<file path="src/rtl/lcd_timing_pkg.sv">
// Shared types, default 800x480 timing and configuration legality check
// for the LCD timing generator.
package lcd_timing_pkg;

    typedef enum logic [0:0] {
        IDLE = 1'b0,
        RUN  = 1'b1
    } lcd_state_e;

    localparam int DEF_H_SYNC  = 1;
    localparam int DEF_H_BACK  = 46;
    localparam int DEF_H_VALID = 800;
    localparam int DEF_H_FRONT = 210;
    localparam int DEF_V_SYNC  = 1;
    localparam int DEF_V_BACK  = 23;
    localparam int DEF_V_VALID = 480;
    localparam int DEF_V_FRONT = 22;
    localparam int DEF_RD_LAT  = 2;
    localparam int DEF_CNT_W   = 11;

    // The look-ahead must stay inside the line and both totals must fit the counters.
    function automatic bit lcd_cfg_ok(
        input int h_sync, input int h_back, input int h_valid, input int h_front,
        input int v_sync, input int v_back, input int v_valid, input int v_front,
        input int rd_lat, input int cnt_w
    );
        longint h_total;
        longint v_total;
        longint limit;
        h_total = longint'(h_sync) + h_back + h_valid + h_front;
        v_total = longint'(v_sync) + v_back + v_valid + v_front;
        limit   = longint'(1) << cnt_w;
        return (rd_lat >= 0) && (rd_lat <= h_sync + h_back) &&
               (h_total > 0) && (v_total > 0) &&
               (h_total <= limit) && (v_total <= limit);
    endfunction

endpackage

</file>
<file path="src/rtl/lcd_timing_if.sv">
// Timing generator bus: run control in, sync/enable/position/request out.
// All signals are sampled on the rising edge of lcd_clk; there is no handshake back-pressure.
interface lcd_timing_if
    import lcd_timing_pkg::*;
#(
    parameter int CNT_W = DEF_CNT_W
);
    logic             lcd_en;
    logic             busy;
    logic             lcd_hs;
    logic             lcd_vs;
    logic             lcd_de;
    logic [CNT_W-1:0] pixel_xpos;
    logic [CNT_W-1:0] pixel_ypos;
    logic             data_req;
    logic [CNT_W-1:0] req_xpos;
    logic [CNT_W-1:0] req_ypos;
    logic             frame_start;
    logic             line_start;
    lcd_state_e       dbg_state;

    modport master (
        input  lcd_en,
        output busy, lcd_hs, lcd_vs, lcd_de, pixel_xpos, pixel_ypos,
        output data_req, req_xpos, req_ypos, frame_start, line_start, dbg_state
    );

    modport slave (
        output lcd_en,
        input  busy, lcd_hs, lcd_vs, lcd_de, pixel_xpos, pixel_ypos,
        input  data_req, req_xpos, req_ypos, frame_start, line_start, dbg_state
    );

endinterface

</file>
<file path="src/rtl/lcd_axis_timing.sv">
// One display axis: SYNC/BACK/VALID/FRONT counter with wrap, sync/active
// flags and active-area position, all decoded combinationally from the count.
module lcd_axis_timing
    import lcd_timing_pkg::*;
#(
    parameter int SYNC  = DEF_H_SYNC,
    parameter int BACK  = DEF_H_BACK,
    parameter int VALID = DEF_H_VALID,
    parameter int FRONT = DEF_H_FRONT,
    parameter int CNT_W = DEF_CNT_W
) (
    input  logic             clk,
    input  logic             rst_n,
    input  logic             clr,
    input  logic             inc,
    output logic [CNT_W-1:0] cnt,
    output logic             last,
    output logic             sync,
    output logic             active,
    output logic [CNT_W-1:0] pos
);
    localparam int TOTAL = SYNC + BACK + VALID + FRONT;
    localparam int ACT_LO = SYNC + BACK;
    localparam int ACT_HI = SYNC + BACK + VALID;

    logic [CNT_W:0] cnt_x;

    always_ff @(posedge clk or negedge rst_n) begin
        if (!rst_n) begin
            cnt <= '0;
        end else if (clr) begin
            cnt <= '0;
        end else if (inc) begin
            cnt <= last ? '0 : cnt + 1'b1;
        end
    end

    // Compare one bit wider so an active area ending exactly at 2^CNT_W still works.
    assign cnt_x  = {1'b0, cnt};
    assign last   = (cnt == CNT_W'(TOTAL - 1));
    assign sync   = (cnt_x < (CNT_W+1)'(SYNC));
    assign active = (cnt_x >= (CNT_W+1)'(ACT_LO)) && (cnt_x < (CNT_W+1)'(ACT_HI));
    assign pos    = cnt - CNT_W'(ACT_LO);

endmodule

</file>
<file path="src/rtl/lcd_timing_gen.sv">
// LCD/RGB frame timing generator: run/stop FSM, H/V axis counters,
// registered sync/DE/position decode and an RD_LAT-cycle look-ahead pixel request.
module lcd_timing_gen
    import lcd_timing_pkg::*;
#(
    parameter int H_SYNC  = DEF_H_SYNC,
    parameter int H_BACK  = DEF_H_BACK,
    parameter int H_VALID = DEF_H_VALID,
    parameter int H_FRONT = DEF_H_FRONT,
    parameter int V_SYNC  = DEF_V_SYNC,
    parameter int V_BACK  = DEF_V_BACK,
    parameter int V_VALID = DEF_V_VALID,
    parameter int V_FRONT = DEF_V_FRONT,
    parameter bit HS_POL  = 1'b0,
    parameter bit VS_POL  = 1'b0,
    parameter int RD_LAT  = DEF_RD_LAT,
    parameter int CNT_W   = DEF_CNT_W
) (
    input  logic         lcd_clk,
    input  logic         sys_rst_n,
    lcd_timing_if.master bus
);
    localparam int HA = H_SYNC + H_BACK;
    localparam int HA_END = H_SYNC + H_BACK + H_VALID;
    localparam bit CFG_OK = lcd_cfg_ok(H_SYNC, H_BACK, H_VALID, H_FRONT,
                                       V_SYNC, V_BACK, V_VALID, V_FRONT, RD_LAT, CNT_W);

    localparam logic [0:0] ST_IDLE = IDLE;
    localparam logic [0:0] ST_RUN  = RUN;

    if (!CFG_OK) begin : g_bad_cfg
        $error("lcd_timing_gen: illegal RD_LAT or totals exceed counter width");
    end

    logic [0:0]       state_q;
    logic [0:0]       state_d;
    logic             run;
    logic [CNT_W-1:0] h_cnt, v_cnt, h_pos, v_pos;
    logic             h_last, v_last, h_sync, v_sync, h_act, v_act;
    logic [CNT_W:0]   h_ahead;
    logic             req_hit;

    logic             hs_q, vs_q, de_q, req_q, fs_q, ls_q;
    logic [CNT_W-1:0] px_q, py_q, rx_q, ry_q;

    assign run = (state_q == ST_RUN);

    // lcd_en only matters in IDLE and at the final count of a frame.
    always_comb begin
        state_d = state_q;
        case (state_q)
            ST_IDLE: if (bus.lcd_en) state_d = ST_RUN;
            ST_RUN:  if (h_last && v_last && !bus.lcd_en) state_d = ST_IDLE;
        endcase
    end

    always_ff @(posedge lcd_clk or negedge sys_rst_n) begin
        if (!sys_rst_n) state_q <= ST_IDLE;
        else            state_q <= state_d;
    end

    lcd_axis_timing #(
        .SYNC(H_SYNC), .BACK(H_BACK), .VALID(H_VALID), .FRONT(H_FRONT), .CNT_W(CNT_W)
    ) u_h_axis (
        .clk(lcd_clk), .rst_n(sys_rst_n), .clr(!run), .inc(run),
        .cnt(h_cnt), .last(h_last), .sync(h_sync), .active(h_act), .pos(h_pos)
    );

    lcd_axis_timing #(
        .SYNC(V_SYNC), .BACK(V_BACK), .VALID(V_VALID), .FRONT(V_FRONT), .CNT_W(CNT_W)
    ) u_v_axis (
        .clk(lcd_clk), .rst_n(sys_rst_n), .clr(!run), .inc(run && h_last),
        .cnt(v_cnt), .last(v_last), .sync(v_sync), .active(v_act), .pos(v_pos)
    );

    assign h_ahead = {1'b0, h_cnt} + (CNT_W+1)'(RD_LAT);
    assign req_hit = (h_ahead >= (CNT_W+1)'(HA)) && (h_ahead < (CNT_W+1)'(HA_END)) && v_act;

    always_ff @(posedge lcd_clk or negedge sys_rst_n) begin
        if (!sys_rst_n) begin
            hs_q  <= ~HS_POL;
            vs_q  <= ~VS_POL;
            de_q  <= 1'b0;
            req_q <= 1'b0;
            fs_q  <= 1'b0;
            ls_q  <= 1'b0;
            px_q  <= '0;
            py_q  <= '0;
            rx_q  <= '0;
            ry_q  <= '0;
        end else if (run) begin
            hs_q  <= h_sync ? HS_POL : ~HS_POL;
            vs_q  <= v_sync ? VS_POL : ~VS_POL;
            de_q  <= h_act && v_act;
            req_q <= req_hit;
            fs_q  <= (h_cnt == '0) && (v_cnt == '0);
            ls_q  <= (h_cnt == '0);
            px_q  <= (h_act && v_act) ? h_pos : '0;
            py_q  <= (h_act && v_act) ? v_pos : '0;
            rx_q  <= req_hit ? (h_cnt + CNT_W'(RD_LAT) - CNT_W'(HA)) : '0;
            ry_q  <= req_hit ? v_pos : '0;
        end else begin
            hs_q  <= ~HS_POL;
            vs_q  <= ~VS_POL;
            de_q  <= 1'b0;
            req_q <= 1'b0;
            fs_q  <= 1'b0;
            ls_q  <= 1'b0;
            px_q  <= '0;
            py_q  <= '0;
            rx_q  <= '0;
            ry_q  <= '0;
        end
    end

    assign bus.busy        = run;
    assign bus.lcd_hs      = hs_q;
    assign bus.lcd_vs      = vs_q;
    assign bus.lcd_de      = de_q;
    assign bus.pixel_xpos  = px_q;
    assign bus.pixel_ypos  = py_q;
    assign bus.data_req    = req_q;
    assign bus.req_xpos    = rx_q;
    assign bus.req_ypos    = ry_q;
    assign bus.frame_start = fs_q;
    assign bus.line_start  = ls_q;
    assign bus.dbg_state   = lcd_state_e'(state_q);

endmodule

</file>
<file path="src/flat_wrapper.sv">
// flat-port wrapper written by rule: the top's interface ports become plain ports
module lcd_timing_gen_flat import lcd_timing_pkg::*;
#(
    parameter int H_SYNC  = DEF_H_SYNC,
    parameter int H_BACK  = DEF_H_BACK,
    parameter int H_VALID = DEF_H_VALID,
    parameter int H_FRONT = DEF_H_FRONT,
    parameter int V_SYNC  = DEF_V_SYNC,
    parameter int V_BACK  = DEF_V_BACK,
    parameter int V_VALID = DEF_V_VALID,
    parameter int V_FRONT = DEF_V_FRONT,
    parameter bit HS_POL  = 1'b0,
    parameter bit VS_POL  = 1'b0,
    parameter int RD_LAT  = DEF_RD_LAT,
    parameter int CNT_W   = DEF_CNT_W
)
  (lcd_clk, sys_rst_n, bus_lcd_en, bus_busy, bus_lcd_hs, bus_lcd_vs, bus_lcd_de, bus_pixel_xpos, bus_pixel_ypos, bus_data_req, bus_req_xpos, bus_req_ypos, bus_frame_start, bus_line_start, bus_dbg_state);
  lcd_timing_if #(.CNT_W(CNT_W)) bus_i ();
  input  logic lcd_clk;
  input  logic sys_rst_n;
  input wire logic [$bits(bus_i.lcd_en)-1:0] bus_lcd_en;
  output wire logic [$bits(bus_i.busy)-1:0] bus_busy;
  output wire logic [$bits(bus_i.lcd_hs)-1:0] bus_lcd_hs;
  output wire logic [$bits(bus_i.lcd_vs)-1:0] bus_lcd_vs;
  output wire logic [$bits(bus_i.lcd_de)-1:0] bus_lcd_de;
  output wire logic [$bits(bus_i.pixel_xpos)-1:0] bus_pixel_xpos;
  output wire logic [$bits(bus_i.pixel_ypos)-1:0] bus_pixel_ypos;
  output wire logic [$bits(bus_i.data_req)-1:0] bus_data_req;
  output wire logic [$bits(bus_i.req_xpos)-1:0] bus_req_xpos;
  output wire logic [$bits(bus_i.req_ypos)-1:0] bus_req_ypos;
  output wire logic [$bits(bus_i.frame_start)-1:0] bus_frame_start;
  output wire logic [$bits(bus_i.line_start)-1:0] bus_line_start;
  output wire logic [$bits(bus_i.dbg_state)-1:0] bus_dbg_state;
  assign bus_i.lcd_en = bus_lcd_en;
  assign bus_busy = bus_i.busy;
  assign bus_lcd_hs = bus_i.lcd_hs;
  assign bus_lcd_vs = bus_i.lcd_vs;
  assign bus_lcd_de = bus_i.lcd_de;
  assign bus_pixel_xpos = bus_i.pixel_xpos;
  assign bus_pixel_ypos = bus_i.pixel_ypos;
  assign bus_data_req = bus_i.data_req;
  assign bus_req_xpos = bus_i.req_xpos;
  assign bus_req_ypos = bus_i.req_ypos;
  assign bus_frame_start = bus_i.frame_start;
  assign bus_line_start = bus_i.line_start;
  assign bus_dbg_state = bus_i.dbg_state;
  lcd_timing_gen #(.H_SYNC(H_SYNC), .H_BACK(H_BACK), .H_VALID(H_VALID), .H_FRONT(H_FRONT), .V_SYNC(V_SYNC), .V_BACK(V_BACK), .V_VALID(V_VALID), .V_FRONT(V_FRONT), .HS_POL(HS_POL), .VS_POL(VS_POL), .RD_LAT(RD_LAT), .CNT_W(CNT_W)) u_core (.lcd_clk(lcd_clk), .sys_rst_n(sys_rst_n), .bus(bus_i));
endmodule
</file>
<file path="config.mk">
export PLATFORM = ihp-sg13g2
export DESIGN_NAME = lcd_timing_gen_flat
export DESIGN_NICKNAME = d
export VERILOG_FILES = /design/src/rtl/lcd_timing_pkg.sv /design/src/rtl/lcd_timing_if.sv /design/src/rtl/lcd_axis_timing.sv /design/src/rtl/lcd_timing_gen.sv /design/src/flat_wrapper.sv
export SDC_FILE = /design/constraint.sdc
export NUM_CORES = 1
export LEC_CHECK = 0
export BUFFER_PORTS_ARGS = -buffer_cell sg13g2_buf_2
export CAP_MARGIN = 25
export CORE_ASPECT_RATIO = 0.8
export CORE_MARGIN = 24
export CORE_UTILIZATION = 50
export DETAILED_ROUTE_END_ITERATION = 6
export PLACE_DENSITY = 0.78
export REMOVE_ABC_BUFFERS = 1
export SLEW_MARGIN = 20
export SYNTH_ARGS = -nofsm -noshare
export SYNTH_HDL_FRONTEND = slang
export SYNTH_SLANG_ARGS = --single-unit
</file>
<file path="constraint.sdc">
create_clock -name lcd_clk -period 1.4 [get_ports lcd_clk]
set_clock_uncertainty 0.15 [all_clocks]
set_input_delay 0.28 -clock lcd_clk [delete_from_list [all_inputs] [get_ports lcd_clk]]
set_output_delay 0.28 -clock lcd_clk [all_outputs]
set_load 0.02 [all_outputs]
</file>
<file path="ihp-sg13g2_excerpts/config.mk">
# Excerpt of ihp-sg13g2/config.mk
# A value set with ?= is a default, which the design's own settings replace.
export DONT_USE_CELLS += \
sg13g2_lgcp_1 \
sg13g2_sighold \
sg13g2_slgcp_1 \
sg13g2_dfrbp_2
export IO_PLACER_V ?= Metal2
export IO_PLACER_H ?= Metal3
export CORE_MARGIN ?= 17.5
export PLACE_DENSITY ?= 0.65
export MIN_ROUTING_LAYER    ?= Metal2
export MAX_ROUTING_LAYER    ?= Metal5
</file>
<file path="ihp-sg13g2_excerpts/tech.lef">
# Excerpt of ihp-sg13g2/lef/sg13g2_tech.lef
LAYER Metal1
  TYPE ROUTING ;
  DIRECTION HORIZONTAL ;
  PITCH 0.42 ;
  WIDTH 0.16 ;
END Metal1
LAYER Metal2
  TYPE ROUTING ;
  DIRECTION VERTICAL ;
  PITCH 0.48 ;
  WIDTH 0.20 ;
END Metal2
LAYER Metal3
  TYPE ROUTING ;
  DIRECTION HORIZONTAL ;
  PITCH 0.42 ;
  WIDTH 0.20 ;
END Metal3
LAYER Metal4
  TYPE ROUTING ;
  DIRECTION VERTICAL ;
  PITCH 0.48 ;
  WIDTH 0.20 ;
END Metal4
LAYER Metal5
  TYPE ROUTING ;
  DIRECTION HORIZONTAL ;
  PITCH 0.42 ;
  WIDTH 0.20 ;
END Metal5
# Excerpt of ihp-sg13g2/lef/sg13g2_stdcell.lef
SITE CoreSite
  CLASS CORE ;
  SIZE 0.48 BY 3.78 ;
END CoreSite
</file>
<file path="ihp-sg13g2_excerpts/setRC.tcl">
# Excerpt of ihp-sg13g2/setRC.tcl
# kohm/um and pF/um, for estimates until the routed wires are extracted.
set_layer_rc -layer Metal2 -resistance 2.53519E-03 -capacitance 1.69121E-04
set_layer_rc -layer Metal3 -resistance 1.54329E-03 -capacitance 1.82832E-04
set_layer_rc -layer Metal4 -resistance 6.31424E-04 -capacitance 1.66454E-04
set_layer_rc -layer Metal5 -resistance 6.84051E-04 -capacitance 8.57431E-05
set_wire_rc -signal -resistance 2.07259E-03 -capacitance 1.73072E-04
set_wire_rc -clock -resistance 2.48603E-03 -capacitance 1.44812E-04
</file>
<file path="ihp-sg13g2_excerpts/cells.lib">
/* An excerpt, not the whole library; the values are those that the flow read. Cells: for some kinds
   of gate, the type with the most total area after synthesis of run 1. It also covers part of the
   worst setup path after layout of run 1. Some of that path's arcs have their delay table, with
   only the index points near the path's slews and loads. Of an arc's conditions, only those that
   set its delay on the path are kept. Further tables are examples, with their first few index
   points only. Other cells, attributes and tables are omitted. */
/* ihp-sg13g2/lib/sg13g2_stdcell_typ_1p20V_25C.lib */
library (sg13g2_stdcell_typ_1p20V_25C) {
  delay_model : table_lookup;
  capacitive_load_unit (1,pf);
  leakage_power_unit : "1pW";
  time_unit : "1ns";
  voltage_unit : "1V";
  nom_temperature : 25;
  nom_voltage : 1.2;
  operating_conditions (sg13g2_stdcell_typ_1p20V_25C) {
    process : 1;
    temperature : 25;
    voltage : 1.2;
  }
  lu_table_template (TIMING_DELAY_7x7ds1) {
    variable_1 : input_net_transition;
    variable_2 : total_output_net_capacitance;
  }
  power_lut_template (passive_POWER_7x1ds1) {
    variable_1 : input_transition_time;
  }
  cell (sg13g2_a22oi_1) {
    area : 10.8486;
    pin (Y) {
      direction : "output";
      function : "!((A1*A2)+(B1*B2))";
      timing () {
        related_pin : "A1";
        timing_sense : negative_unate;
        timing_type : combinational;
        when : "(A2 * B1)";
        cell_rise (TIMING_DELAY_7x7ds1) {
          index_1 ("0.0966, 0.174, 0.3294");
          index_2 ("0.001, 0.0234, 0.039");
          values ( \
            "0.082028, 0.218856, 0.30942", \
            "0.0986505, 0.246579, 0.337953", \
            "0.11957, 0.295256, 0.392474" \
          );
        }
      }
    }
    pin (A1) {
      direction : "input";
      capacitance : 0.00310361;
      rise_capacitance : 0.00308057;
      fall_capacitance : 0.00312665;
    }
    pin (A2) {
      direction : "input";
      capacitance : 0.00309569;
      rise_capacitance : 0.00314706;
      fall_capacitance : 0.00304433;
    }
    pin (B1) {
      direction : "input";
      capacitance : 0.00303787;
      rise_capacitance : 0.00317505;
      fall_capacitance : 0.0029007;
    }
    pin (B2) {
      direction : "input";
      capacitance : 0.00301539;
      rise_capacitance : 0.00307879;
      fall_capacitance : 0.002952;
    }
  }
  cell (sg13g2_buf_2) {
    area : 9.072;
    pin (X) {
      direction : "output";
      function : "A";
      timing () {
        related_pin : "A";
        timing_sense : positive_unate;
        timing_type : combinational;
        cell_rise (TIMING_DELAY_7x7ds1) {
          index_1 ("0.0966, 0.174, 0.3294");
          index_2 ("0.001, 0.0468");
          values ( \
            "0.0935084, 0.164723", \
            "0.117733, 0.190429", \
            "0.152792, 0.229717" \
          );
        }
      }
    }
    pin (A) {
      direction : "input";
      capacitance : 0.00261926;
      rise_capacitance : 0.002663;
      fall_capacitance : 0.00257552;
    }
  }
  cell (sg13g2_dfrbpq_1) {
    area : 48.9888;
    cell_leakage_power : 510.516;
    pin (Q) {
      direction : "output";
      function : "IQ";
      timing () {
        related_pin : "CLK";
        timing_sense : non_unate;
        timing_type : rising_edge;
        cell_fall (TIMING_DELAY_7x7ds1) {
          index_1 ("0.0186, 0.0966");
          index_2 ("0.0234, 0.039");
          values ( \
            "0.209118, 0.243731", \
            "0.246853, 0.281603" \
          );
        }
      }
    }
    pin (CLK) {
      direction : "input";
      capacitance : 0.00276968;
      rise_capacitance : 0.00296935;
      fall_capacitance : 0.00253673;
      internal_power () {
        rise_power (passive_POWER_7x1ds1) {
          index_1 ("0.0186, 0.0966");
          values ( \
            "0.0110468, 0.0106605" \
          );
        }
      }
    }
    pin (D) {
      direction : "input";
      capacitance : 0.00141962;
      rise_capacitance : 0.00140953;
      fall_capacitance : 0.00142972;
    }
    pin (RESET_B) {
      direction : "input";
      capacitance : 0.00508666;
      rise_capacitance : 0.00509659;
      fall_capacitance : 0.00507838;
    }
    ff (IQ,IQN) {
      clear : "RESET_B'";
      clocked_on : "CLK";
      next_state : "D";
    }
  }
  cell (sg13g2_nand2_2) {
    area : 10.8864;
    pin (Y) {
      direction : "output";
      function : "!(A*B)";
      timing () {
        related_pin : "B";
        timing_sense : negative_unate;
        timing_type : combinational;
        cell_fall (TIMING_DELAY_7x7ds1) {
          index_1 ("0.0186, 0.0966");
          index_2 ("0.001, 0.0468");
          values ( \
            "0.0335398, 0.133185", \
            "0.0573555, 0.170153" \
          );
        }
      }
    }
    pin (A) {
      direction : "input";
      capacitance : 0.00559162;
      rise_capacitance : 0.00568422;
      fall_capacitance : 0.00549903;
    }
    pin (B) {
      direction : "input";
      capacitance : 0.00571313;
      rise_capacitance : 0.00595231;
      fall_capacitance : 0.00547395;
    }
  }
  cell (sg13g2_nor2_1) {
    area : 7.2576;
    cell_leakage_power : 82.9235;
    pin (Y) {
      direction : "output";
      function : "!(A+B)";
    }
    pin (A) {
      direction : "input";
      capacitance : 0.00304068;
      rise_capacitance : 0.00301218;
      fall_capacitance : 0.00306918;
    }
    pin (B) {
      direction : "input";
      capacitance : 0.00291906;
      rise_capacitance : 0.00299277;
      fall_capacitance : 0.00284534;
    }
  }
  cell (sg13g2_nor4_2) {
    area : 21.7728;
    pin (Y) {
      direction : "output";
      function : "!(A+B+C+D)";
      timing () {
        related_pin : "B";
        timing_sense : negative_unate;
        timing_type : combinational;
        cell_rise (TIMING_DELAY_7x7ds1) {
          index_1 ("0.0186, 0.0966");
          index_2 ("0.001, 0.0468, 0.078");
          values ( \
            "0.106402, 0.381209, 0.565723", \
            "0.131772, 0.407908, 0.592791" \
          );
        }
      }
    }
    pin (A) {
      direction : "input";
      capacitance : 0.00575888;
      rise_capacitance : 0.00569235;
      fall_capacitance : 0.0058254;
    }
    pin (B) {
      direction : "input";
      capacitance : 0.00571716;
      rise_capacitance : 0.00569981;
      fall_capacitance : 0.0057345;
    }
    pin (C) {
      direction : "input";
      capacitance : 0.00567206;
      rise_capacitance : 0.00570015;
      fall_capacitance : 0.00564397;
    }
    pin (D) {
      direction : "input";
      capacitance : 0.00553397;
      rise_capacitance : 0.00571868;
      fall_capacitance : 0.00534926;
    }
  }
  cell (sg13g2_xnor2_1) {
    area : 14.5152;
    cell_leakage_power : 194.767;
    pin (Y) {
      direction : "output";
      function : "!(A^B)";
    }
    pin (A) {
      direction : "input";
      capacitance : 0.00562179;
      rise_capacitance : 0.00565498;
      fall_capacitance : 0.0055886;
    }
    pin (B) {
      direction : "input";
      capacitance : 0.00508831;
      rise_capacitance : 0.00510961;
      fall_capacitance : 0.00506701;
    }
  }
}
</file>
### Yosys cells after proc, flatten, opt, wreduce, memory -nomap -nowiden

Cells that the tools add are included.

| word-level totals | value |
|---|---|
| output and inout port bits | 52 |
| input bits | 3 |
| bits in registers | 73 |

| operators by class | value |
|---|---|
| reductions and logical operators | 12 |
| add/subtract/negate cells | 7 |
| multiplexer cells | 24 |
| $lt $le $gt $ge | 8 |
| bitwise gates (word level) | 1 |
| eq/ne operators | 3 |

Operator list:

| cell | number |
|---|---|
| two-way mux 11 bit | 13 |
| adder 11 x 1 -> 11 bit, second input constant | 2 |
| logical NOT 11 bit | 2 |
| less-than comparator 11 x 1 -> 1 bit, second input constant | 2 |
| subtractor 11 x 6 -> 11 bit, second input constant | 2 |
| adder 11 x 2 -> 12 bit, second input constant | 1 |
| greater-or-equal comparator 12 x 6 -> 1 bit, second input constant | 1 |
| less-than comparator 12 x 10 -> 1 bit, second input constant | 1 |
| adder 11 x 2 -> 11 bit, second input constant | 1 |
| == test 11 x 10 -> 1 bit, second input constant | 1 |
| == test 11 bit, second input constant | 1 |
| greater-or-equal comparator 11 x 5 -> 1 bit, second input constant | 1 |
| greater-or-equal comparator 11 x 6 -> 1 bit, second input constant | 1 |
| less-than comparator 11 x 10 -> 1 bit, second input constant | 1 |
| less-than comparator 11 x 9 -> 1 bit, second input constant | 1 |
| subtractor 11 x 5 -> 11 bit, second input constant | 1 |
| two-way mux 1 bit | 10 |
| logical AND 1 bit | 9 |
| != test 2 bit, second input constant | 1 |
| one-hot mux 1 bit (2 select lines) | 1 |
| logical NOT 1 bit | 1 |
| inverter 1 bit | 1 |

### Logic depth before layout (Yosys ltp)

Gate-level depths: netlist of run 1.

| logic depth | value |
|---|---|
| depth in word-level cells | 6 |
| depth in mapped cells | 8 |

### Modules after synthesis

A second synthesis of run 1 with hierarchy kept.

| second synthesis, totals | value |
|---|---|
| cell total of the unflattened synthesis | 347 |
| area, all modules | 6393.9 µm² |

By module, submodules not included:

| module | sequential area each (µm²) | instances | area each (µm²) | cells each |
|---|---|---|---|---|
| lcd_timing_gen | 2449.4 | 1 | 3608.8 | 163 |
| lcd_axis_timing at u_core.u_h_axis | 538.9 | 1 | 1487.8 | 98 |
| lcd_axis_timing at u_core.u_v_axis | 538.9 | 1 | 1297.3 | 86 |

### Worst setup path before layout of run 1

No wires, ideal clock.

| timing | value |
|---|---|
| path kind | register to register |
| start point | reg u_core.u_h_axis.cnt[7] |
| end point | reg u_core.u_v_axis.cnt[10] |
| data required time | 1133 ps |
| library setup time | 117 ps |
| period minus slack after synthesis | 1342 ps |
| arrival | 1076 ps |
| path slack | 58 ps |
| cell stages (with the launch flop) | 8 |
| cell sequence | dfrbpq_1 buf_8 or3_1 buf_4 or4_1 nor4_2 xor2_1 and2_1 |

| between the ends | value |
|---|---|
| cells in the longest elaborated chain, start to end | 3 |

RTL lines:

| item | RTL line | RTL |
|---|---|---|
| start: declaration | lcd_axis_timing.sv:16 | `output logic [CNT_W-1:0] cnt,` |
| start signal: assignment | lcd_axis_timing.sv:34 | `cnt <= last ? '0 : cnt + 1'b1;` |
| == test 11 bit | lcd_axis_timing.sv:40 | `assign last = (cnt == CNT_W'(TOTAL - 1));` |
| logical AND 1 bit | lcd_timing_gen.sv:72 | `.clk(lcd_clk), .rst_n(sys_rst_n), .clr(!run), .inc(run && h_last),` |
| != test 2 bit (no line) | -- |  |
| end signal: assignment | lcd_axis_timing.sv:34 |  |
| end: declaration | lcd_axis_timing.sv:16 |  |

No other way between the ends.
A chain may end at the register's enable or synchronous reset.

### Worst setup path in the final report of run 1

| timing | value |
|---|---|
| start point | reg u_core.u_h_axis.cnt[5] |
| end point | reg u_core.py_q[0], in the netlist u_core.bus.pixel_ypos[0] |

| between the ends | value |
|---|---|
| cells in the longest elaborated chain, start to end | 5 |

RTL lines:

| item | RTL line | RTL |
|---|---|---|
| greater-or-equal comparator 11 x 6 -> 1 bit / less-than comparator 11 x 10 -> 1 bit (equally long branches) | lcd_axis_timing.sv:42 | `assign active = (cnt_x >= (CNT_W+1)'(ACT_LO)) && (cnt_x < (CNT_W+1)'(ACT_HI));` |
| logical AND 1 bit * | lcd_axis_timing.sv:42 |  |
| logical AND 1 bit * | lcd_timing_gen.sv:99 | `py_q <= (h_act && v_act) ? v_pos : '0;` |
| two-way mux 11 bit * | lcd_timing_gen.sv:99 |  |
| two-way mux 11 bit * | lcd_timing_gen.sv:91 | `end else if (run) begin` |
| end signal: assignment | lcd_timing_gen.sv:99 |  |
| end: declaration | lcd_timing_gen.sv:44 | `logic [CNT_W-1:0] px_q, py_q, rx_q, ry_q;` |

Every way passes the cells marked *; elsewhere a longest branch is shown, timed or not.

### The excerpt's cells in the synthesized netlist of run 1

Instances and area:

| library cell | number | area of all instances (µm²) |
|---|---|---|
| dfrbpq_1 | 67 | 3282.2 |
| nor2_1 | 54 | 391.9 |
| xnor2_1 | 15 | 217.7 |
| buf_2 | 5 | 45.4 |
| nor4_2 | 2 | 43.5 |
| nand2_2 | 3 | 32.7 |
| a22oi_1 | 2 | 21.7 |
| other types (23) | 141 | 1444.3 |
| all cells | 289 | 5479.4 |

### Slew, load and delay along the final worst setup path of run 1

Loads are pin plus wire capacitance. Wire resistance can move a delay away from a plain table lookup.

| launch | value |
|---|---|
| path kind | register to register |
| clock arrival at the launching flip-flop | 0.3311 ns |

Arcs:

| library cell | arc | transitions | input wire delay (ns) | input slew (ns) | fanout | load (pF) | cell delay (ns) |
|---|---|---|---|---|---|---|---|
| dfrbpq_1 | CLK->Q | rise->fall | 0.0000 | 0.0336 | 5 | 0.0271 | 0.2242 |
| nor4_2 | B->Y | fall->rise | 0.0003 | 0.0887 | 2 | 0.0096 | 0.1811 |
| nand2_1 | A->Y | rise->fall | 0.0001 | 0.1405 | 2 | 0.0120 | 0.1220 |
| a22oi_1 | A1->Y | fall->rise | 0.0001 | 0.0972 | 2 | 0.0167 | 0.1782 |
| buf_2 | A->X | rise->rise | 0.0003 | 0.1742 | 2 | 0.0133 | 0.1372 |
| nand2_2 | B->Y | rise->fall | 0.0002 | 0.0434 | 6 | 0.0292 | 0.1049 |
| buf_8 | A->X | fall->fall | 0.0003 | 0.1159 | 8 | 0.0411 | 0.1207 |
| nor2_1 | B->Y | fall->rise | 0.0004 | 0.0330 | 1 | 0.0051 | 0.0644 |

| at the end point | value |
|---|---|
| arrival | 1.4656 ns |
| data required time | 1.4569 ns |
| path slack | -0.0087 ns |

==> flow_summary.toml, run 1 <==
[outcome]
status = "finished, violations left"
violations = "max-fanout violations, negative setup slack"

[clock_tree]
numCtsBuffers = 17
clkTransAtPathRegs_ns = 0.03
cts.sinks = 67
clkLatencyLatePin_ns = 0.33
cts-htree-levels = 4
clk_path_buf_depth = 2
cts-root-buf = "buf_4"
tritoncts = "built"

[power_and_ir_drop]
p_int_w = 0.003470
finalPower_w = 0.004052
ir_drop_mv = 6.166
cellPowerDensity_nw_per_um2 = 591.1
power_frac_clock_pct = 35.5
p_seq_share_pct = 63.4
p_leak_nw = 278.6
p_switching_w = 0.0005818
p_comb_share_pct = 1.1
switching_share_pct = 14.36

[synthesis]
synthCells = 289
yosysTopAreaCell = "dfrbpq_1"
yosysMostFrequentCell = "dfrbpq_1"
avgSynthCellArea_um2 = 18.96
netlist_area_um2 = 5479
ys.flop_type = "dfrbpq_1"
ys_seq_area_share_pct = 59.90
synth-seq-cells = 67
yosysWarnings = 1
synth_area_leaders = "dfrbpq_1, nor2_1, xnor2_1"
yosys-top-cells-count = "dfrbpq_1, nor2_1, xnor2_1"
synth.distinct_cells = 30
synth_top_cell_area_share_pct = 59.90

[grt]
antenna_found_initial = 0
gr-usage-metal3_pct = 10.52
first_global_vias = 2510
metal2_usage_pct = 14.26
gr-total-overflow = 0
grt_pass1_wl_um = 15860
grt_busiest_layer = "Metal2"
grt_max_degree = 17
grt_usage_pct = 6.100
grt_use_metal4_pct = 0

[route]
first_pass_iters = 4
vias = 2407
drtIter0Drc = 151
wl_per_cell_um = 24.28
drt.antenna.violating_nets = 0
wl_um = 10270
vias_per_cell = 5.690
drcViolationCount = 0

[timing]
clock.fmax_ghz = 0.7099
setup_tns_ns = -0.01369
relSlewSlack_pct = 87.31
hold_violations = 0
worst_pin_slew_ns = 0.3182
finalSetupViolCount = 2
rsz0062_at_grt = "true"
timing.final.crit_share_pct = 100.6
worst_slack_ns = -0.008677
slew_violations = 0
timing.hold.ws_ns = 0.1986
drv_fanout = 1
period_minus_slack_ns = 1.409

[die]
start_util_pct = 51.78
io-pin-count = 55
die_h_um = 141.6
well_tap_count = 0
fp.dieW_um = 165.0
dieArea_um2 = 23380
core_area_um2 = 10580
rows = 24

[worst_setup_path]
cpMaxStageDelayCell = "dfrbpq_1"
critPathRequiredTime_ns = 1.46
path_cells = "nor4_2 > nand2_1 > a22oi_1 > buf_2 > nand2_2 > buf_8 > nor2_1"
endpoint_kind = "flop"
rr_startpoint = "u_core.u_h_axis.cnt[5]"
max_stage_delay_ns = 0.22
critPathCapture = "u_core.bus.pixel_ypos[0]"
r2r_slack_ns = -0.009
path_depth = 7
crit_path_start = "u_core.u_h_axis.cnt[5]"
path_delay_family = "simple AND/OR/NAND/NOR gates"
crit_fanout = 8
path_buf_inv = 2
reg2regPathDepth = 7
start_kind = "flop"
worst_ep_arrival_time_ns = 1.47
r2r-end = "u_core.bus.pixel_ypos[0]"
path_class = "reg2reg"

[placement]
place_congestion = 0.5038
io_buffers = 48
placed_cell_area_um2 = 6164
dp_hpwl_um = 7584

[final_layout]
drive_above_1_share_pct = 22.46
nFillCells = 505
antennaDiodeCount = 0
finalNetCount = 415
area_growth_pct = 25.10
final_area_um2 = 6855

[run]
drv_cap = 0

[hold_path]
hold_class = "reg2reg"
==> flip-flops by register name, summed over array words and instances (netlist names) <==
signal	count
u_core.bus.lcd_de	1
u_core.bus.busy	1
u_core.bus.req_xpos	10
u_core.bus.pixel_ypos	9
u_core.bus.data_req	1
u_core.bus.frame_start	1
u_core.bus.line_start	1
u_core.bus.lcd_hs	1
u_core.bus.pixel_xpos	10
u_core.bus.req_ypos	9
u_core.bus.lcd_vs	1
u_core.u_h_axis.cnt	11
u_core.u_v_axis.cnt	11
==> metal layers <==
layer / part of all wire (%) / wire [µm] / up-vias
Metal1: - / - / 1259
Metal2: 51 / 5226 / 1111
Metal3: 48 / 4886 / 37
Metal4: 1.5 / 156 / 0
Metal5: 0 / 0 / -
==> placed cells by master, fill, tap and decap left out, drive strengths merged, types with 7 or more instances in the layout <==
cell type,netlist,routed
nor2,54,54
nor4,9,9
inv,12,25
nand2,17,17
dfrbpq,67,67
xor2,10,10
and2,12,12
and4,8,8
o21ai,10,10
a21oi,7,7
buf,21,135
xnor2,15,15
==> per-stage QoR <==
stage / cells / setup slack (ns) / util, %
floorplan: 273 / 0.04194 / -
global placement: 374 / 0.04016 / 58.25
global route: 423 / -0.07741 / 64.78
finish: 423 / -0.008677 / 64.78
CTS: 406 / 0.003255 / 63.03
detailed placement: 374 / 0.01741 / 58.25
==> power by group through the flow <==
stage	Clock [W]	Sequential [W]	Combinational, W
after floorplan	0	0.00259	0.00000665
after CTS	0.00146	0.00257	0.0000454
after global placement	0	0.00259	0.0000406
after global routing	0.00157	0.00257	0.0000505
final	0.00144	0.00257	0.0000456
after detailed placement	0	0.00259	0.0000418
==> logic make-up after synthesis <==
| family | share of synthesized area (%) |
|---|---|
| muxes | 1.325 |
| buffers and inverters | 5.099 |
| xor gates and xnor gates | 6.623 |
| other | 0.1325 |
| AOI/OAI and AO/OA | 4.138 |
| DFF | 59.90 |
| and+or+nand+nor | 22.78 |
==> what timing repair did <==
item | 4_1_cts | 5_1_grt
hold buffers | 2 | 0
hold endpoints to repair | 2 | 0
setup buffers | 0 | 17
resized for setup | 1 | 16
setup endpoints to repair | 1 | 41
pin swaps | 0 | 9
==> worst min path at each step <==
| stage | start | endpoint | depth (start not counted) |
|---|---|---|---|
| final | u_core.u_v_axis.cnt[9] | u_core.u_v_axis.cnt[9] | 1 |
| after global routing | u_core.u_v_axis.cnt[6] | u_core.u_v_axis.cnt[6] | 2 |
| after CTS | u_core.u_h_axis.cnt[0] | u_core.u_h_axis.cnt[0] | 1 |
| after detailed placement | u_core.u_h_axis.cnt[0] | u_core.u_h_axis.cnt[0] | 1 |
| after global placement | u_core.u_h_axis.cnt[0] | u_core.u_h_axis.cnt[0] | 1 |
| after floorplan | u_core.u_v_axis.cnt[9] | u_core.u_v_axis.cnt[9] | 1 |
==> cell type report <==
type | count | area, µm² | share of cell area, %
repair buffers | 120 | 1049 | 15.30
clock buffers | 17 | 391.9 | 5.717
tie cells | 6 | 43.55 | 0.6353
inverters | 12 | 65.32 | 0.9529
multi-input cells | 188 | 1936 | 28.24
flip-flops and latches | 67 | 3299 | 48.12
clock inverters | 13 | 70.76 | 1.032
Power figures use the tool's default switching activity.
==> inputs of run 2 (changes only) <==
--- a/config.mk
+++ b/config.mk
@@ -12,7 +12,6 @@
 export CORE_UTILIZATION = 50
 export DETAILED_ROUTE_END_ITERATION = 6
 export PLACE_DENSITY = 0.78
-export REMOVE_ABC_BUFFERS = 1
 export SLEW_MARGIN = 20
 export SYNTH_ARGS = -nofsm -noshare
 export SYNTH_HDL_FRONTEND = slang
==> run 2 against run 1 <==
Effect of this change:
- the run ends with max-fanout violations unresolved
- total power shrank 0.14%
- setup slack improved by 0.026 ns
- die area stayed put
- combinational power up 4%
- critical path type unchanged
- largest cell class unchanged
- highest routed layer is now Metal5
==> flow_summary.toml, run 2 (synthesis gave the netlist of run 1 again) <==
[clock_tree]
cts-htree-levels = 4
cts.sinks = 67
tritoncts = "built"
clkLatencyLatePin_ns = 0.33
cts-root-buf = "buf_4"
clkTransAtPathRegs_ns = 0.03
clk_path_buf_depth = 2
numCtsBuffers = 17

[timing]
finalSetupViolCount = 0
worst_slack_ns = 0.01731
hold_violations = 0
worst_pin_slew_ns = 0.3578
clock.fmax_ghz = 0.7232
drv_fanout = 1
rsz0062_at_grt = "true"
slew_violations = 0
setup_tns_ns = 0
timing.final.crit_share_pct = 98.76
relSlewSlack_pct = 85.73
period_minus_slack_ns = 1.383

[grt]
grt_usage_pct = 6.001
grt_max_degree = 17
grt_pass1_wl_um = 15620
gr-total-overflow = 0
first_global_vias = 2416
antenna_found_initial = 0

[worst_setup_path]
cpMaxStageDelayCell = "dfrbpq_1"
path_cells = "buf_2 > o21ai_1 > buf_2 > o21ai_1 > a22oi_1 > nand2_2 > buf_1 > buf_1 > nor2_1"
r2r-end = "u_core.bus.req_xpos[3]"
rr_startpoint = "u_core.u_h_axis.cnt[2]"
endpoint_kind = "flop"
start_kind = "flop"
max_stage_delay_ns = 0.22
r2r_slack_ns = 0.02
path_class = "reg2reg"
critPathRequiredTime_ns = 1.46
reg2regPathDepth = 9
crit_fanout = 5
worst_ep_arrival_time_ns = 1.44

[final_layout]
finalNetCount = 413
antennaDiodeCount = 0
drive_above_1_share_pct = 25.89
layout_common_cells = "dfrbpq_1, buf_2, buf_1, nor2_1, inv_1"
area_growth_pct = 26.49
nFillCells = 479
reg_top3 = "u_core.u_h_axis.cnt (11), u_core.u_v_axis.cnt (11)"
final_common_cell = "dfrbpq_1"

[die]
start_util_pct = 51.78
rows = 24
fp.dieW_um = 165.0
well_tap_count = 0
core_area_um2 = 10580
dieArea_um2 = 23380
die_h_um = 141.6
io-pin-count = 55

[placement]
place_congestion = 0.5061
dpl_worst_slack_ns = 0.02263
dp_hpwl_um = 7651
io_buffers = 48

[power_and_ir_drop]
power_frac_clock_pct = 35.3
p_seq_share_pct = 63.5
ir_drop_mv = 8.341
p_comb_share_pct = 1.2
p_int_w = 0.003471
p_switching_w = 0.0005752
cellPowerDensity_nw_per_um2 = 583.8
p_leak_nw = 281.4
switching_share_pct = 14.22

[hold_path]
hold_class = "in2async"

[outcome]
violations = "max-fanout violations"
status = "finished, violations left"

[route]
wl_per_cell_um = 25.22
wl_um = 10620
vias_per_cell = 5.886
drcViolationCount = 0
drtIter0Drc = 180
vias = 2478
drt.antenna.violating_nets = 0
first_pass_iters = 4

[run]
drv_cap = 0
## run 2: cell count changes in the layout (fill, tap and decap cells not counted), moves of 2 or more
| cell | before | now |
|---|---|---|
| buf_1 | 57 | 51 |
| buf_2 | 57 | 59 |
| buf_8 | 19 | 22 |
| dfrbpq_1 | 58 | 60 |
| dfrbpq_2 | 9 | 7 |
| nor2_1 | 53 | 44 |
| nor2_2 | 1 | 10 |
## run 2: stage by stage
stage / util [%] / hold WS [ns] / std cells / instance area (µm²) / total power, W
floorplan: - / 0.1613 / 294 / 5516 / 0.002605
global placement: 58.18 / 0.1178 / 371 / 6156 / 0.002638
detailed placement: 58.18 / 0.1343 / 371 / 6156 / 0.002639
CTS: 62.71 / 0.05308 / 402 / 6635 / 0.004065
global route: 65.50 / 0.03390 / 421 / 6931 / 0.004172
finish: 65.50 / 0.06641 / 421 / 6931 / 0.004046
## run 2: repair_timing
| item | in CTS | in global routing |
|---|---|---|
| hold endpoints to repair | 1 | 0 |
| setup buffers | 0 | 19 |
| hold buffers | 1 | 0 |
| endpoints found under the setup margin | 0 | 45 |
| gates resized for setup | 0 | 31 |
## run 2: worst max-delay path: cells and delay by family, from the launching register on
| family | cells | cell delay (ns) |
|---|---|---|
| buffers and inverters | 4 | 0.41 |
| AND/OR/NAND/NOR | 2 | 0.19 |
| AO/OA/AOI/OAI | 3 | 0.29 |
| flip-flops | 1 | 0.22 |
## run 2: cell type report
cell class	instances	area (µm²)	area share (%)
Clock buffer	17	391.9	5.654
Inverter	12	65.32	0.9424
Multi-Input combinational cell	188	1987	28.66
Clock inverter	13	70.76	1.021
Tie cell	6	43.55	0.6283
Sequential cell	67	3295	47.54
Timing Repair Buffer	118	1078	15.55
## run 2: power by group through the flow
stage	registers (W)	logic [W]	clock network (W)
6_report	0.00257	0.0000475	0.00143
5_1_grt	0.00257	0.0000527	0.00155
4_1_cts	0.00257	0.0000473	0.00145
3_5_place_dp	0.00259	0.0000454	0
3_3_place_gp	0.00259	0.0000441	0
2_1_floorplan	0.00259	0.00000999	0
## run 2: worst max-delay path by stage
stage                                 startpoint                 endpoint  slack (ns)  depth (start not counted)
after floorplan           u_core.u_h_axis.cnt[7]  u_core.u_v_axis.cnt[10]        0.06                          7
after global placement    u_core.u_h_axis.cnt[2]   u_core.u_v_axis.cnt[6]        0.05                          5
after detailed placement  u_core.u_h_axis.cnt[0]   u_core.u_v_axis.cnt[6]        0.02                          5
after CTS                 u_core.u_h_axis.cnt[0]   u_core.u_v_axis.cnt[6]        0.02                          5
after global routing      u_core.u_h_axis.cnt[0]   u_core.u_v_axis.cnt[8]       -0.03                          7
final                     u_core.u_h_axis.cnt[2]   u_core.bus.req_xpos[3]        0.02                          9
## run 2: metal layers
metal   vias to the layer above  wire length (µm)  global-route usage [%]
Metal5                        -                36                       0
Metal4                        2               378                       0
Metal2                     1134              5363                   14.43
Metal3                       89              4839                   10.03
Metal1                     1253                 -                       -
==> inputs of run 3 (changes only) <==
--- a/config.mk
+++ b/config.mk
@@ -10,6 +10,7 @@
 export CORE_ASPECT_RATIO = 0.8
 export CORE_MARGIN = 24
 export CORE_UTILIZATION = 50
+export CTS_BUF_LIST = sg13g2_buf_8 sg13g2_buf_16
 export DETAILED_ROUTE_END_ITERATION = 6
 export PLACE_DENSITY = 0.78
 export SLEW_MARGIN = 20
==> run 3 against run 2 <==
Effect of this change:
- the flow still finishes with violations (max-fanout violations)
- first-iteration DRC count down 14%
- register-to-register slack better by 0.02 ns
- final area up 4.0%
==> flow_summary.toml, run 3 (synthesis gave the netlist of run 1 again) <==
[hold_path]
min_path_cells = 2
hold_class = "in2reg"
holdPathEnd = "u_core.bus.busy"
hold_start = "bus_lcd_en"

[die]
fp.dieW_um = 165.0
start_util_pct = 51.78
io-pin-count = 55
rows = 24
die_h_um = 141.6
dieArea_um2 = 23380
core_area_um2 = 10580
well_tap_count = 0

[placement]
dpl_worst_slack_ns = 0.02263
dp.cells = 371
dp_hpwl_um = 7651
placed_cell_area_um2 = 6156
place_congestion = 0.5061
io_buffers = 48

[grt]
grt_pass1_wl_um = 16100
grt_usage_pct = 6.198
first_global_vias = 2452
gr-total-overflow = 0
antenna_found_initial = 0
grt_max_degree = 17

[worst_setup_path]
r2r_slack_ns = 0.03
path_class = "reg2reg"
start_kind = "flop"
r2r-end = "u_core.u_v_axis.cnt[9]"
reg2regPathDepth = 6
endpoint_kind = "flop"
rr_startpoint = "u_core.u_h_axis.cnt[0]"
critPathRequiredTime_ns = 1.42
worst_ep_arrival_time_ns = 1.39
crit_fanout = 6

[outcome]
violations = "max-fanout violations"
status = "finished, violations left"

[route]
drt.antenna.violating_nets = 0
vias = 2517
drcViolationCount = 0
wl_um = 10940
wl_per_cell_um = 26.10
first_pass_iters = 4
vias_per_cell = 6.007
drtIter0Drc = 154

[timing]
finalSetupViolCount = 0
relSlewSlack_pct = 86.21
worst_pin_slew_ns = 0.3457
drv_fanout = 1
period_minus_slack_ns = 1.366
timing.final.crit_share_pct = 97.55
slew_violations = 0
hold_violations = 0
clock.fmax_ghz = 0.7322
rsz0062_at_grt = "true"
worst_slack_ns = 0.03430

[power_and_ir_drop]
ir_drop_mv = 11.69
cellPowerDensity_nw_per_um2 = 699.6
p_leak_nw = 274.5

[clock_tree]
cts.sinks = 67
clk_path_buf_depth = 2
postCtsHoldBufs = 0
cts-htree-levels = 4
cts-root-buf = "buf_8"
numCtsBuffers = 17
tritoncts = "built"
clkTransAtPathRegs_ns = 0.03
clkLatencyLatePin_ns = 0.29

[final_layout]
finalNetCount = 411
layout_common_cells = "buf_2, dfrbpq_1, nor2_1, buf_1, inv_1"
antennaDiodeCount = 0
fin_cells = 419
final_common_cell = "buf_2"
final_area_um2 = 7210
area_growth_pct = 31.59
reg_top3 = "u_core.u_h_axis.cnt (11), u_core.u_v_axis.cnt (11)"
drive_above_1_share_pct = 25.30

[run]
drv_cap = 0
run 3: cell count changes in the layout (fill, tap and decap cells not counted), sizes merged:
cell and delta:
dlygate4sd3 -1, buf -1
run 3: layer usage:
metal   vias up  part of all wire (%)  track usage [%]  wire [µm]
Metal1     1246                     -                -          -
Metal2     1207                    52            15.37       5682
Metal3       62                    45            9.954       4956
Metal4        2                   2.6          0.05859        282
Metal5        -                  0.12                0         13
run 3: through the flow:
stage	total power, W	hold WS (ns)	util (%)	TNS, ns
global placement	0.002638	0.1178	58.18	0
finish	0.005044	0.02096	68.14	0
floorplan	0.002605	0.1613	-	0
detailed placement	0.002639	0.1343	58.18	0
global route	0.005175	0.01044	68.14	-0.1183
CTS	0.005071	0.01863	66.02	0
run 3: power breakdown:
group	internal, W	switching [W]	total [W]
sequential	0.00257	0	0.00257
combinational	0.0000122	0.0000341	0.0000464
clock	0.00173	0.000690	0.00242
run 3: layout make-up:
type / count / area (µm²)
fill: 449 / 3371
sequential: 67 / 3299
multi-input combinational: 188 / 1940
timing repair buffer: 116 / 1043
clock buffer: 17 / 749.3
clock inverter: 13 / 70.76
inverter: 12 / 65.32
tie: 6 / 43.55
run 3: timing repair:
item                                    4_1_cts  5_1_grt
setup buffers                                 1       17
endpoints found under the hold margin         0        0
resized for setup                             0       23
endpoints found under the setup margin        4       46
pin swaps                                     1       13
run 3: worst max-delay path, stage by stage (launching register included):
cell and delay, ns:
dfrbpq_2 0.19, or4_1 0.24, or4_1 0.26, buf_1 0.11, nand2_2 0.07, and4_1 0.17, a21o_1 0.07
run 3: how the worst max path moves through the flow:
stage	slack [ns]	end	depth (start not counted)	from
global route	-0.03	u_core.u_v_axis.cnt[2]	7	u_core.u_h_axis.cnt[8]
detailed placement	0.02	u_core.u_v_axis.cnt[6]	5	u_core.u_h_axis.cnt[0]
finish	0.03	u_core.u_v_axis.cnt[9]	6	u_core.u_h_axis.cnt[0]
global placement	0.05	u_core.u_v_axis.cnt[6]	5	u_core.u_h_axis.cnt[2]
CTS	0.02	u_core.u_v_axis.cnt[10]	5	u_core.u_h_axis.cnt[2]
floorplan	0.06	u_core.u_v_axis.cnt[10]	7	u_core.u_h_axis.cnt[7]
